### src/rtl/proc_ctrl_seq_pkg.sv
// Shared state codes, opcode/funct encodings, ALU codes and the decoded-control payload
// for the proc_ctrl_seq sequencer.
package proc_ctrl_seq_pkg;

  localparam int unsigned OP_W       = 6;
  localparam int unsigned ALU_CODE_W = 6;
  localparam int unsigned WAIT_W     = 8;

  typedef enum logic [2:0] {
    PROC_FETCH  = 3'd0,
    PROC_DECODE = 3'd1,
    PROC_EXE    = 3'd2,
    PROC_MEM    = 3'd3,
    PROC_WB     = 3'd4,
    PROC_HALT   = 3'd5,
    PROC_ERR    = 3'd6
  } state_t;

  // Opcodes (bits [DATA_WIDTH-1 -: 6])
  localparam logic [OP_W-1:0] OP_RTYPE = 6'h00;
  localparam logic [OP_W-1:0] OP_JMP   = 6'h02;
  localparam logic [OP_W-1:0] OP_JAL   = 6'h03;
  localparam logic [OP_W-1:0] OP_BEQ   = 6'h04;
  localparam logic [OP_W-1:0] OP_BNE   = 6'h05;
  localparam logic [OP_W-1:0] OP_ADDI  = 6'h08;
  localparam logic [OP_W-1:0] OP_SLTI  = 6'h0a;
  localparam logic [OP_W-1:0] OP_ANDI  = 6'h0c;
  localparam logic [OP_W-1:0] OP_ORI   = 6'h0d;
  localparam logic [OP_W-1:0] OP_LUI   = 6'h0f;
  localparam logic [OP_W-1:0] OP_PUSH  = 6'h1b;
  localparam logic [OP_W-1:0] OP_POP   = 6'h1c;
  localparam logic [OP_W-1:0] OP_MULI  = 6'h1d;
  localparam logic [OP_W-1:0] OP_LW    = 6'h23;
  localparam logic [OP_W-1:0] OP_SW    = 6'h2b;

  // R-type funct codes (bits [5:0])
  localparam logic [5:0] FN_SLL = 6'h01;
  localparam logic [5:0] FN_SRL = 6'h02;
  localparam logic [5:0] FN_JR  = 6'h08;
  localparam logic [5:0] FN_ADD = 6'h20;
  localparam logic [5:0] FN_SUB = 6'h22;
  localparam logic [5:0] FN_AND = 6'h24;
  localparam logic [5:0] FN_OR  = 6'h25;
  localparam logic [5:0] FN_NOR = 6'h27;
  localparam logic [5:0] FN_SLT = 6'h2a;
  localparam logic [5:0] FN_MUL = 6'h2c;

  // ALU operation codes
  localparam logic [ALU_CODE_W-1:0] ALU_NOP = 6'h00;
  localparam logic [ALU_CODE_W-1:0] ALU_ADD = 6'h01;
  localparam logic [ALU_CODE_W-1:0] ALU_SUB = 6'h02;
  localparam logic [ALU_CODE_W-1:0] ALU_MUL = 6'h03;
  localparam logic [ALU_CODE_W-1:0] ALU_SRL = 6'h04;
  localparam logic [ALU_CODE_W-1:0] ALU_SLL = 6'h05;
  localparam logic [ALU_CODE_W-1:0] ALU_AND = 6'h06;
  localparam logic [ALU_CODE_W-1:0] ALU_OR  = 6'h07;
  localparam logic [ALU_CODE_W-1:0] ALU_NOR = 6'h08;
  localparam logic [ALU_CODE_W-1:0] ALU_SLT = 6'h09;

  typedef enum logic [1:0] {
    BR_NONE = 2'd0,
    BR_JUMP = 2'd1,
    BR_BEQ  = 2'd2,
    BR_BNE  = 2'd3
  } br_kind_t;

  typedef struct packed {
    logic [ALU_CODE_W-1:0] alu_oprn;
    logic                  is_mem;
    logic                  mem_rd;
    logic                  rf_wr;
    br_kind_t              br_kind;
    logic                  illegal;
  } ctrl_dec_t;

  // Opcodes that need a MEM phase
  function automatic logic is_mem_op(input logic [OP_W-1:0] op);
    return (op == OP_LW) || (op == OP_SW) || (op == OP_PUSH) || (op == OP_POP);
  endfunction

endpackage

### src/rtl/proc_ctrl_seq_decode.sv
// Combinational instruction decoder: opcode/funct -> ALU code, memory class,
// register write-back, branch kind and illegal flag.
module ctrl_decode
  import proc_ctrl_seq_pkg::*;
#(
  parameter int unsigned DATA_WIDTH = 32
) (
  input  logic [DATA_WIDTH-1:0] instruction,
  output ctrl_dec_t             dec
);

  logic [OP_W-1:0] opcode;
  logic [5:0]      funct;
  logic            unused_fields;

  assign opcode        = instruction[DATA_WIDTH-1 -: OP_W];
  assign funct         = instruction[5:0];
  assign unused_fields = ^instruction[DATA_WIDTH-OP_W-1:6];

  // Unknown encodings decode to a NOP with the illegal flag set
  always_comb begin
    dec        = '0;
    dec.is_mem = is_mem_op(opcode);
    case (opcode)
      OP_RTYPE: begin
        dec.rf_wr = 1'b1;
        case (funct)
          FN_ADD:  dec.alu_oprn = ALU_ADD;
          FN_SUB:  dec.alu_oprn = ALU_SUB;
          FN_MUL:  dec.alu_oprn = ALU_MUL;
          FN_SRL:  dec.alu_oprn = ALU_SRL;
          FN_SLL:  dec.alu_oprn = ALU_SLL;
          FN_AND:  dec.alu_oprn = ALU_AND;
          FN_OR:   dec.alu_oprn = ALU_OR;
          FN_NOR:  dec.alu_oprn = ALU_NOR;
          FN_SLT:  dec.alu_oprn = ALU_SLT;
          FN_JR: begin
            dec.rf_wr   = 1'b0;
            dec.br_kind = BR_JUMP;
          end
          default: begin
            dec.rf_wr   = 1'b0;
            dec.illegal = 1'b1;
          end
        endcase
      end
      OP_ADDI: begin dec.alu_oprn = ALU_ADD; dec.rf_wr = 1'b1; end
      OP_MULI: begin dec.alu_oprn = ALU_MUL; dec.rf_wr = 1'b1; end
      OP_ANDI: begin dec.alu_oprn = ALU_AND; dec.rf_wr = 1'b1; end
      OP_ORI:  begin dec.alu_oprn = ALU_OR;  dec.rf_wr = 1'b1; end
      OP_SLTI: begin dec.alu_oprn = ALU_SLT; dec.rf_wr = 1'b1; end
      OP_LUI:  dec.rf_wr = 1'b1;
      OP_BEQ:  begin dec.alu_oprn = ALU_SUB; dec.br_kind = BR_BEQ; end
      OP_BNE:  begin dec.alu_oprn = ALU_SUB; dec.br_kind = BR_BNE; end
      OP_LW:   begin dec.alu_oprn = ALU_ADD; dec.mem_rd = 1'b1; dec.rf_wr = 1'b1; end
      OP_SW:   dec.alu_oprn = ALU_ADD;
      OP_PUSH: dec.rf_wr = 1'b0;
      OP_POP:  begin dec.mem_rd = 1'b1; dec.rf_wr = 1'b1; end
      OP_JMP:  dec.br_kind = BR_JUMP;
      OP_JAL:  begin dec.br_kind = BR_JUMP; dec.rf_wr = 1'b1; end
      default: dec.illegal = 1'b1;
    endcase
  end

endmodule

### src/rtl/proc_ctrl_seq.sv
// FETCH/DECODE/EXE/MEM/WB processor sequencer with memory-stall timeout and halt support.
// Optional performance counters are built only when CTRL_PERF_CNT_EN is defined.
module proc_ctrl_seq
  import proc_ctrl_seq_pkg::*;
#(
  parameter int unsigned DATA_WIDTH     = 32,
  parameter int unsigned ALU_OPRN_WIDTH = 6,
  parameter int unsigned MEM_WAIT_MAX   = 15,
  parameter int unsigned CNT_WIDTH      = 16
) (
  input  logic                      CLK,
  input  logic                      RST,
  input  logic [DATA_WIDTH-1:0]     INSTRUCTION,
  input  logic                      ZERO,
  input  logic                      MEM_READY,
  input  logic                      HALT_REQ,
  output logic [2:0]                STATE,
  output logic                      READ,
  output logic                      WRITE,
  output logic                      IR_LOAD,
  output logic                      RF_READ,
  output logic                      RF_WRITE,
  output logic [ALU_OPRN_WIDTH-1:0] ALU_OPRN,
  output logic                      PC_INC,
  output logic                      PC_LOAD,
  output logic                      ILLEGAL,
  output logic                      MEM_ERR,
  output logic [CNT_WIDTH-1:0]      INSTR_CNT,
  output logic [CNT_WIDTH-1:0]      STALL_CNT
);

  localparam logic [WAIT_W-1:0] WAIT_LAST = WAIT_W'(MEM_WAIT_MAX - 1);

  state_t            state_q, state_d;
  logic [WAIT_W-1:0] wait_q, wait_d;
  logic              mem_err_q, mem_err_d;
  logic              stall_c, retire_c, timeout_c, pc_load_c;
  ctrl_dec_t         dec;

  ctrl_decode #(.DATA_WIDTH(DATA_WIDTH)) u_decode (
    .instruction (INSTRUCTION),
    .dec         (dec)
  );

  assign timeout_c = (wait_q == WAIT_LAST);
  assign STATE     = state_q;
  assign MEM_ERR   = mem_err_q;

  always_ff @(posedge CLK or negedge RST) begin
    if (!RST) begin
      state_q   <= PROC_FETCH;
      wait_q    <= '0;
      mem_err_q <= 1'b0;
    end else begin
      state_q   <= state_d;
      wait_q    <= wait_d;
      mem_err_q <= mem_err_d;
    end
  end

  always_comb begin
    case (dec.br_kind)
      BR_JUMP: pc_load_c = 1'b1;
      BR_BEQ:  pc_load_c = ZERO;
      BR_BNE:  pc_load_c = ~ZERO;
      default: pc_load_c = 1'b0;
    endcase
  end

  // Next state and strobes; strobes are forced low combinationally while RST is asserted
  always_comb begin
    state_d   = PROC_FETCH;
    wait_d    = '0;
    mem_err_d = mem_err_q;
    stall_c   = 1'b0;
    retire_c  = 1'b0;
    READ      = 1'b0;
    WRITE     = 1'b0;
    IR_LOAD   = 1'b0;
    RF_READ   = 1'b0;
    RF_WRITE  = 1'b0;
    ALU_OPRN  = '0;
    PC_INC    = 1'b0;
    PC_LOAD   = 1'b0;
    ILLEGAL   = 1'b0;
    if (RST) begin
      case (state_q)
        PROC_FETCH: begin
          READ = 1'b1;
          if (MEM_READY) begin
            IR_LOAD = 1'b1;
            state_d = PROC_DECODE;
          end else begin
            stall_c = 1'b1;
            if (timeout_c) begin
              state_d   = PROC_ERR;
              mem_err_d = 1'b1;
            end else begin
              state_d = PROC_FETCH;
              wait_d  = wait_q + WAIT_W'(1);
            end
          end
        end
        PROC_DECODE: begin
          RF_READ = 1'b1;
          ILLEGAL = dec.illegal;
          state_d = PROC_EXE;
        end
        PROC_EXE: begin
          ALU_OPRN = ALU_OPRN_WIDTH'(dec.alu_oprn);
          state_d  = dec.is_mem ? PROC_MEM : PROC_WB;
        end
        PROC_MEM: begin
          READ  = dec.mem_rd;
          WRITE = ~dec.mem_rd;
          if (MEM_READY) begin
            state_d = PROC_WB;
          end else begin
            stall_c = 1'b1;
            if (timeout_c) begin
              state_d   = PROC_ERR;
              mem_err_d = 1'b1;
            end else begin
              state_d = PROC_MEM;
              wait_d  = wait_q + WAIT_W'(1);
            end
          end
        end
        PROC_WB: begin
          RF_WRITE = dec.rf_wr;
          PC_LOAD  = pc_load_c;
          PC_INC   = ~pc_load_c;
          retire_c = 1'b1;
          state_d  = HALT_REQ ? PROC_HALT : PROC_FETCH;
        end
        PROC_HALT: state_d = HALT_REQ ? PROC_HALT : PROC_FETCH;
        PROC_ERR:  state_d = PROC_ERR;
        default:   state_d = PROC_FETCH;
      endcase
    end
  end

`ifdef CTRL_PERF_CNT_EN
  logic [CNT_WIDTH-1:0] instr_cnt_q, stall_cnt_q;

  // Free-running, wrapping retirement and stall counters
  always_ff @(posedge CLK or negedge RST) begin
    if (!RST) begin
      instr_cnt_q <= '0;
      stall_cnt_q <= '0;
    end else begin
      if (retire_c) instr_cnt_q <= instr_cnt_q + CNT_WIDTH'(1);
      if (stall_c)  stall_cnt_q <= stall_cnt_q + CNT_WIDTH'(1);
    end
  end

  assign INSTR_CNT = instr_cnt_q;
  assign STALL_CNT = stall_cnt_q;
`else
  logic unused_perf;
  assign unused_perf = retire_c | stall_c;
  assign INSTR_CNT   = '0;
  assign STALL_CNT   = '0;
`endif

endmodule

### config.mk
export PLATFORM = asap7
export DESIGN_NAME = proc_ctrl_seq
export DESIGN_NICKNAME = d
export VERILOG_FILES = /design/src/rtl/proc_ctrl_seq_pkg.sv /design/src/rtl/proc_ctrl_seq_decode.sv /design/src/rtl/proc_ctrl_seq.sv
export SDC_FILE = /design/constraint.sdc
export NUM_CORES = 1
export LEC_CHECK = 0
export BUFFER_PORTS_ARGS = -buffer_cell BUFx4_ASAP7_75t_R
export CAP_MARGIN = 20
export CELL_PAD_IN_SITES_DETAIL_PLACEMENT = 0
export CELL_PAD_IN_SITES_GLOBAL_PLACEMENT = 1
export CORE_MARGIN = 3
export CORE_UTILIZATION = 27
export CORNER = WC
export CTS_CLUSTER_SIZE = 16
export DETAILED_ROUTE_END_ITERATION = 10
export GPL_TIMING_DRIVEN = 0
export MAX_ROUTING_LAYER = M5
export PLACE_DENSITY_LB_ADDON = 0.1
export REMOVE_ABC_BUFFERS = 1
export SYNTH_ARGS = -nofsm -noshare
export SYNTH_HDL_FRONTEND = slang
export SYNTH_SLANG_ARGS = --single-unit
### constraint.sdc
# times in ps, capacitances in fF
create_clock -name CLK -period 720 [get_ports CLK]
set_input_delay 36 -clock CLK [delete_from_list [all_inputs] [get_ports CLK]]
set_output_delay 36 -clock CLK [all_outputs]
set_load 0.5 [all_outputs]
==> flow_summary.ini, run 1 <==
[run_status]
status = complete, no violations

[pwr]
vdd.ir_drop.worst_mv = 0.379
power.share.switching = 0.410
combPwrFrac = 0.490
design_power_total_uw = 36.5
cellLeakagePower_uw = 0.325
clk_pwr_share = 0.223
power.sequential.fraction = 0.287
internal_pwr_total_uw = 21.2
power_per_cell_area_nw_per_um2 = 1310
net-switching-power_uw = 14.9

[route]
total_number_of_vias = 1961
route.antenna.remaining_nets = 0
detail_route.vias_per_cell = 6.00
wl_um = 685
routed_wire_length_per_instance_um = 2.09
detailedRoute.firstIterationViolations = 21
remaining_drc_errors = 0
dr.pass1.iters = 2

[die]
number_of_placement_rows = 34
floorplan.initialDensity = 0.280
die_h_um = 15.5
chipWidth_um = 15.5
io_pins = 87
core_area_um2 = 86.8
die_area_um2 = 240

[timing]
final_min_period_over_clock_period = 0.669
setup_ws_ps = 238
period_needed_ps = 482
max_freq_mhz = 2080
final_hold_viol_count = 0
maxSlewHeadroom = 0.670
grt_setup_unrepaired = false
clock_skew_ps = 5.43
worst_pin_slew_ps = 106
setup_tns_ps = 0
final_max_slew_viol_count = 0
setup-violations-final = 0

[logic_synthesis]
ys_seq_elements = 12
synth_async_sr_flop_share = 1.00
synth-warning-count = 1
syn-cell-area_um2 = 24.2
syn-instance-count = 227
seq_area_frac_synth = 0.188
post_synth.cell_area_avg_um2 = 0.107
post_synth_num_cell_types = 35
synth-main-ff-cell = DFFASRHQNx1_ASAP7_75t_R

[final_layout]
post_route_cells_drive_above_1_share = 0.344
nets = 298
flow.area_growth_from_synthesis_pct = 14.8
num-fill-cells = 486
num_antenna_cells = 0

[min_path]
hold_class = primary input to asynchronous set/reset pin

[placement]
place_hpwl_um = 570
final_weighted_congestion_of_routability_driven_global_placement = 0.541
numPortBuffers = 32
place_ws_ps = 302

[clocking]
h-tree-depth = 1
clkSinkCount = 12
clkTransAtPathRegs_ps = 35
cts_tree = built
maximum_clock_insertion_buffer_count = 2
postcts_setup_bufs = 0
insertion_delay_ps = 60
clock_root_buffer = BUFx2_ASAP7_75t_R
tritoncts.num_buffers = 3

[setup_path]
critical_path.max_fanout = 7
worst_r2r_path_depth = 5
setup.worst_path.class = flop to output pin
endpoint_kind = output pin
rr_startpoint = wait_q[1]
worst_r2r_endpoint = wait_q[7]
timing.critical_path.from_type = flop
reg2reg_setup_slack_ps = 294
worst-endpoint-arrival_ps = 446
cp.required_ps = 684

[grt]
first_pass_grt_wire_length_um = 1050
grt.total_usage = 0.0436
grt-ovfl-total = 0
grtUsagem3 = 0.0642
first_global_vias = 1846
global_route.usage.m2 = 0.0712
pin_count_of_the_biggest_net_entering_global_routing = 22
grt_util_m4 = 0.0173
gr-max-usage-layer = M2

[job]
timing.max_cap.violations = 0
how the worst max path moves through the flow:
stage | startpoint | endpoint | slack [ps] | cells past startpoint
after floorplan | wait_q[0] | wait_q[7] | 320 | 5
after global placement | STATE[1] | RF_WRITE | 298 | 5
after detailed placement | wait_q[0] | wait_q[7] | 302 | 5
after CTS | STATE[1] | RF_WRITE | 231 | 5
after global routing | STATE[1] | RF_WRITE | 218 | 5
final | STATE[1] | RF_WRITE | 238 | 5
sequential cells by signal, indices dropped and copies added (netlist names):
register	count
wait_q	8
MEM_ERR	1
STATE	3
cell type report:
class	instances	area (µm²)	area share
repair buffers	34	3.41	0.123
inverters	24	1.12	0.0403
flip-flops and latches	12	4.55	0.163
multi-input cells	140	14.5	0.522
well taps	68	1.98	0.0712
tie cells	46	2.01	0.0723
clock buffers	3	0.219	0.00786
critical path, cell delays in order (launching register included):
cell and delay (ps):
DFFASRHQNx1_ASAP7_75t_R 128, AND2x2_ASAP7_75t_R 59, AND3x1_ASAP7_75t_R 44, OA211x2_ASAP7_75t_R 65, AO221x1_ASAP7_75t_R 48, BUFx4_ASAP7_75t_R 41
through the flow:
stage	util	instances	hold WS (ps)	cell area, µm²
global route	0.321	327	23.0	27.8
finish	0.321	327	23.9	27.8
CTS	0.320	326	1.48	27.8
global placement	0.317	322	52.7	27.5
floorplan	-	222	7.75	22.2
detailed placement	0.317	322	52.1	27.5
kinds of logic after synthesis:
group | Yosys count | synth area share
AND/OR/NAND/NOR | 88 | 0.342
buffers and inverters | 73 | 0.209
AO/OA/AOI/OAI | 47 | 0.225
flip-flops | 12 | 0.188
other | 2 | 0.00361
XOR/XNOR | 5 | 0.0331
power groups by stage:
stage          Sequential [µW]  Combinational, µW  Clock (µW)
2_1_floorplan             10.6               10.5           0
3_3_place_gp              10.8               17.8           0
3_5_place_dp              10.7               17.6           0
4_1_cts                   10.5               17.7        8.41
5_1_grt                   10.5               19.2        8.89
6_report                  10.5               17.9        8.12
cells in the final DEF (no fill, tap or decap), types with 4 or more instances in the layout:
| cell type | instances |
|---|---|
| XOR2x2_ASAP7_75t_R | 4 |
| NAND2x1_ASAP7_75t_R | 11 |
| OA21x2_ASAP7_75t_R | 9 |
| AO21x1_ASAP7_75t_R | 9 |
| INVx2_ASAP7_75t_R | 5 |
| TIEHIx1_ASAP7_75t_R | 12 |
| AO32x1_ASAP7_75t_R | 7 |
| AND3x1_ASAP7_75t_R | 21 |
| OA211x2_ASAP7_75t_R | 9 |
| BUFx2_ASAP7_75t_R | 5 |
| INVx1_ASAP7_75t_R | 19 |
| OR3x1_ASAP7_75t_R | 6 |
| AND2x2_ASAP7_75t_R | 10 |
| TIELOx1_ASAP7_75t_R | 34 |
| AND4x1_ASAP7_75t_R | 8 |
| BUFx4_ASAP7_75t_R | 32 |
| OR2x2_ASAP7_75t_R | 6 |
| DFFASRHQNx1_ASAP7_75t_R | 12 |
| NOR2x1_ASAP7_75t_R | 12 |
| OR4x1_ASAP7_75t_R | 7 |
what timing repair did:
| item | CTS | global route |
|---|---|---|
| hold endpoints to repair | 12 | 2 |
| hold buffers | 1 | 1 |
| resized for setup | 0 | 0 |
routing by layer:
| metal | part of all wire | wire (µm) | vias to the layer above |
|---|---|---|---|
| M1 | - | - | 773 |
| M2 | 0.38 | 263 | 1034 |
| M3 | 0.46 | 314 | 113 |
| M4 | 0.11 | 78 | 41 |
| M5 | 0.041 | 28 | 0 |
| M6 | 0 | 0 | 0 |
| M7 | 0 | 0 | - |
synth_stat cells (all sizes together), types with 2 or more instances:
cell type   n  area [µm²]
XOR2        4       0.642
AND4        9       0.933
DFFASRHQN  12        4.55
OR2         6       0.525
AO221       3       0.437
OA211       9        1.05
BUF        49        3.95
OR3         6       0.525
OA31        2       0.437
OAI21       2       0.233
AOI21       3       0.350
OR5         2       0.248
AO32        7       0.816
AND3       22        2.04
INV        24        1.12
NAND2      11       0.962
AO21        9       0.787
OR4         8       0.831
OA21        9       0.919
NOR2       12        1.05
AND2       12        1.17
Power figures use the tool's default switching activity.
==> run 2: changes to the inputs <==
- clock period: 720 -> 493 ps (I/O delays scaled with it)
==> flow_summary.ini, run 2 (synthesis gave the netlist of run 1 again) <==
[pwr]
vdd.ir_drop.worst_mv = 0.554
cellLeakagePower_uw = 0.325
power_per_cell_area_nw_per_um2 = 1910

[timing]
final_max_slew_viol_count = 0
period_needed_ps = 470
worst_pin_slew_ps = 106
maxSlewHeadroom = 0.670
setup-violations-final = 0
final_hold_viol_count = 0
grt_setup_unrepaired = false
final_min_period_over_clock_period = 0.953
clock_skew_ps = 5.47
max_freq_mhz = 2130
setup_tns_ps = 0

[setup_path]
worst-endpoint-arrival_ps = 445
timing.critical_path.from_type = flop
cp.required_ps = 468
critical_path.slowest_cell = DFFASRHQNx1_ASAP7_75t_R
timing.critical_path.buf_inv = 1
endpoint_kind = output pin
setup.worst_path.class = flop to output pin
worst_r2r_path_depth = 5
path_cells = AND2x2 > AND3x1 > OA211x2 > AO221x1 > BUFx4
critical_path.max_fanout = 7
delay_of_the_slowest_cell_on_the_worst_path_ps = 130
path_delay_family = flip-flops
cp.depth = 5

[route]
dr.pass1.iters = 2
detailedRoute.firstIterationViolations = 29
detail_route.vias_per_cell = 6.01
total_number_of_vias = 1964
wl_um = 691
remaining_drc_errors = 0
routed_wire_length_per_instance_um = 2.11
route.antenna.remaining_nets = 0

[final_layout]
multi_input_gate_area_um2 = 14.5
largest-register = wait_q
layout.cells.most_common = TIELOx1_ASAP7_75t_R
max_reg_flops = 8
flow.area_growth_from_synthesis_pct = 14.8
post_route_cells_drive_above_1_share = 0.344
layout.cells.most_common_list = TIELOx1_ASAP7_75t_R, BUFx4_ASAP7_75t_R, AND3x1_ASAP7_75t_R
register_area_um2 = 4.55
num_antenna_cells = 0
num-fill-cells = 488
nets = 298
final_core_utilization = 0.321

[clocking]
h-tree-depth = 1
clock_root_buffer = BUFx2_ASAP7_75t_R
clkSinkCount = 12
clkTransAtPathRegs_ps = 35
maximum_clock_insertion_buffer_count = 2
cts_resized = 0
postcts_setup_bufs = 0
tritoncts.num_buffers = 3
cts_tree = built
insertion_delay_ps = 60
cts_hold_buffers = 2

[die]
io_pins = 87
number_of_placement_rows = 34
floorplan.initialDensity = 0.280
die_area_um2 = 240
die_h_um = 15.5
core_area_um2 = 86.8
chipWidth_um = 15.5

[grt]
pin_count_of_the_biggest_net_entering_global_routing = 16
grt-ovfl-total = 0
first_pass_grt_wire_length_um = 1060
first_global_vias = 1852
grt.total_usage = 0.0441

[min_path]
hold_depth = 3
hold_class = primary input to flop

[job]
timing.max_cap.violations = 0

[placement]
final_weighted_congestion_of_routability_driven_global_placement = 0.541
place_hpwl_um = 570
numPortBuffers = 32

[run_status]
status = complete, no violations
[run 2: cell type report]
cell class / instances / share of cell area
tie cells: 46 / 0.0723
flip-flops and latches: 12 / 0.163
repair buffers: 34 / 0.123
inverters: 24 / 0.0403
multi-input cells: 140 / 0.522
clock buffers: 3 / 0.00786
well taps: 68 / 0.0712
[run 2: power breakdown]
part           total [µW]  internal, µW  switching, µW  leakage, µW
combinational        26.0          12.2           13.5        0.300
clock                11.9          4.88           7.00      0.00283
sequential           15.3          13.9           1.39       0.0222
total                53.2          30.9           21.9        0.325
[run 2: path summary, 6_finish.rpt]
check | slack, ps | startpoint | to
setup / recovery | 23 | STATE[0] | RF_WRITE
hold / removal | 21 | MEM_READY | wait_q[1]
setup reg to reg | 67 | wait_q[1] | wait_q[7]
hold reg to reg | 106 | MEM_ERR | MEM_ERR
max in group asynchronous | 425 | RST | wait_q[0]
min in group asynchronous | 33 | RST | wait_q[2]
[run 2: per-layer routing]
metal  vias to the layer above  wire length, µm  global-route usage
M2                        1037              268              0.0716
M7                           -                0                   -
M1                         773                -                   -
M6                           0                0                   -
M4                          39               76              0.0173
M3                         115              317              0.0653
M5                           0               28              0.0105
[run 2: worst min-delay path, delay by kind of cell]
family | cells | cell delay [ps]
buffers and inverters | 1 | 32
and+or+nand+nor | 2 | 50
[run 2: per-stage QoR]
step / cells / power, µW / setup slack, ps / hold WS [ps] / cell area (µm²)
after floorplan: 222 / 30.7 / 93.2 / -3.60 / 22.2
after global placement: 322 / 41.6 / 74.9 / 41.4 / 27.5
after detailed placement: 322 / 41.3 / 74.8 / 40.7 / 27.5
after CTS: 327 / 53.5 / 15.2 / 19.9 / 27.8
after global routing: 327 / 56.4 / 3.01 / 21.3 / 27.8
final: 327 / 53.2 / 23.1 / 20.6 / 27.8
==> run 3: changes to the inputs <==
==> constraint.sdc (replaced) <==
# times in ps, capacitances in fF
create_clock -name CLK -period 493 [get_ports CLK]
set_input_delay 73.95 -clock CLK [delete_from_list [all_inputs] [get_ports CLK]]
set_output_delay 73.95 -clock CLK [all_outputs]
set_load 0.5 [all_outputs]
==> flow_summary.ini, run 3 (synthesis gave the netlist of run 1 again) <==
[grt]
gr-max-usage-layer = M2
grt-ovfl-total = 0
pin_count_of_the_biggest_net_entering_global_routing = 22
first_pass_grt_wire_length_um = 1060
global_route.usage.m2 = 0.0716
grt_util_m4 = 0.0173
grtUsagem3 = 0.0661
grt.total_usage = 0.0443
first_global_vias = 1869

[pwr]
clk_pwr_share = 0.221
cellLeakagePower_uw = 0.330
net-switching-power_uw = 22.2
power.share.switching = 0.412
vdd.ir_drop.worst_mv = 0.555
combPwrFrac = 0.508
power.sequential.fraction = 0.271
power_per_cell_area_nw_per_um2 = 1920
internal_pwr_total_uw = 31.4

[final_layout]
flow.area_growth_from_synthesis_pct = 15.8
num_antenna_cells = 0
layout.cells.most_common_list = TIELOx1_ASAP7_75t_R, BUFx4_ASAP7_75t_R, AND3x1_ASAP7_75t_R
nets = 301
post_route_cells_drive_above_1_share = 0.355
largest-register = wait_q
layout.cells.most_common = TIELOx1_ASAP7_75t_R
max_reg_flops = 8

[timing]
max_freq_mhz = 2090
grt_setup_unrepaired = false
final_hold_viol_count = 0
final_min_period_over_clock_period = 0.970
final_max_slew_viol_count = 0
period_needed_ps = 478
maxSlewHeadroom = 0.718
worst_pin_slew_ps = 90.2
clock_skew_ps = 5.43
setup_tns_ps = 0
setup-violations-final = 0
setup_ws_ps = 14.9

[route]
wl_um = 698
detail_route.vias_per_cell = 6.01
route.antenna.remaining_nets = 0
detailedRoute.firstIterationViolations = 31
remaining_drc_errors = 0
routed_wire_length_per_instance_um = 2.12
dr.pass1.iters = 3
total_number_of_vias = 1982

[setup_path]
endpoint_kind = output pin
critical_path.max_fanout = 5
setup.worst_path.class = flop to output pin
worst_r2r_endpoint = wait_q[7]
worst-endpoint-arrival_ps = 404
reg2reg_setup_slack_ps = 68
cp.required_ps = 419
timing.critical_path.from_type = flop
rr_startpoint = wait_q[1]
worst_r2r_path_depth = 5
worstSetupStartpoint = STATE[0]

[die]
floorplan.initialDensity = 0.280
io_pins = 87
die_h_um = 15.5
core_area_um2 = 86.8
number_of_placement_rows = 34
chipWidth_um = 15.5
die_area_um2 = 240

[clocking]
h-tree-depth = 1
clkTransAtPathRegs_ps = 35
clock_root_buffer = BUFx2_ASAP7_75t_R
tritoncts.num_buffers = 3
insertion_delay_ps = 60
cts_tree = built
clkSinkCount = 12
cts_hold_buffers = 0
maximum_clock_insertion_buffer_count = 2

[placement]
place_ws_ps = 29.5
final_weighted_congestion_of_routability_driven_global_placement = 0.541
numPortBuffers = 32
place_hpwl_um = 570

[min_path]
hold_class = primary input to asynchronous set/reset pin

[run_status]
status = complete, no violations

[job]
timing.max_cap.violations = 0
## run 3: cell count changes in the layout (fill, tap and decap cells not counted)
cell | before | now
AND3x2_ASAP7_75t_R | 0 | 1
BUFx2_ASAP7_75t_R | 5 | 8
AND3x1_ASAP7_75t_R | 21 | 20
## run 3: final cells by class
type / instances / area [µm²]
multi-input combinational: 140 / 14.6
tie: 46 / 2.01
fill: 489 / 58.7
inverter: 24 / 1.12
timing repair buffer: 37 / 3.63
clock buffer: 3 / 0.219
sequential: 12 / 4.55
tap: 68 / 1.98
## run 3: worst max path at each step
stage	end	slack [ps]	cells past startpoint
4_1_cts	RF_WRITE	6	5
3_3_place_gp	ALU_OPRN[3]	24	7
2_1_floorplan	wait_q[7]	93	5
5_1_grt	ALU_OPRN[1]	3	6
3_5_place_dp	PC_LOAD	30	7
6_report	ALU_OPRN[1]	15	6
## run 3: repair_timing
| action | CTS | global route |
|---|---|---|
| endpoints found under the setup margin | 1 | 1 |
| pin swaps | 0 | 0 |
| setup buffers | 5 | 0 |
| gates resized for setup | 0 | 1 |
| cloned | 0 | 0 |
## run 3: routing by layer
layer  share of wire  routed length, µm
M2              0.38                265
M3              0.47                325
M6                 0                  0
M7                 0                  0
M4              0.11                 77
M5             0.042                 29
## run 3: metrics by stage
step                 util  total power, µW  cells  cell area, µm²  hold WS, ps
floorplan               -             30.7    222            22.2         45.7
global placement    0.317             41.6    322            27.5         90.7
detailed placement  0.317             41.3    322            27.5         90.0
CTS                 0.323             54.1    330            28.1         16.7
global route        0.324             57.0    330            28.1         14.8
finish              0.324             53.8    330            28.1         17.7
## run 3: power by group through the flow
| stage | combinational, µW | clock (µW) | sequential [µW] |
|---|---|---|---|
| 4_1_cts | 27.2 | 12.3 | 14.6 |
| 3_5_place_dp | 25.6 | 0 | 15.7 |
| 5_1_grt | 29.4 | 13.0 | 14.7 |
| 3_3_place_gp | 25.9 | 0 | 15.7 |
| 6_report | 27.3 | 11.9 | 14.6 |
| 2_1_floorplan | 15.3 | 0 | 15.4 |
## run 3: critical path, stage by stage, from the launching register on
cell	delay, ps
DFFASRHQNx1_ASAP7_75t_R	100
BUFx2_ASAP7_75t_R	44
INVx2_ASAP7_75t_R	20
OR3x1_ASAP7_75t_R	38
NOR2x1_ASAP7_75t_R	35
OA211x2_ASAP7_75t_R	67
BUFx4_ASAP7_75t_R	41
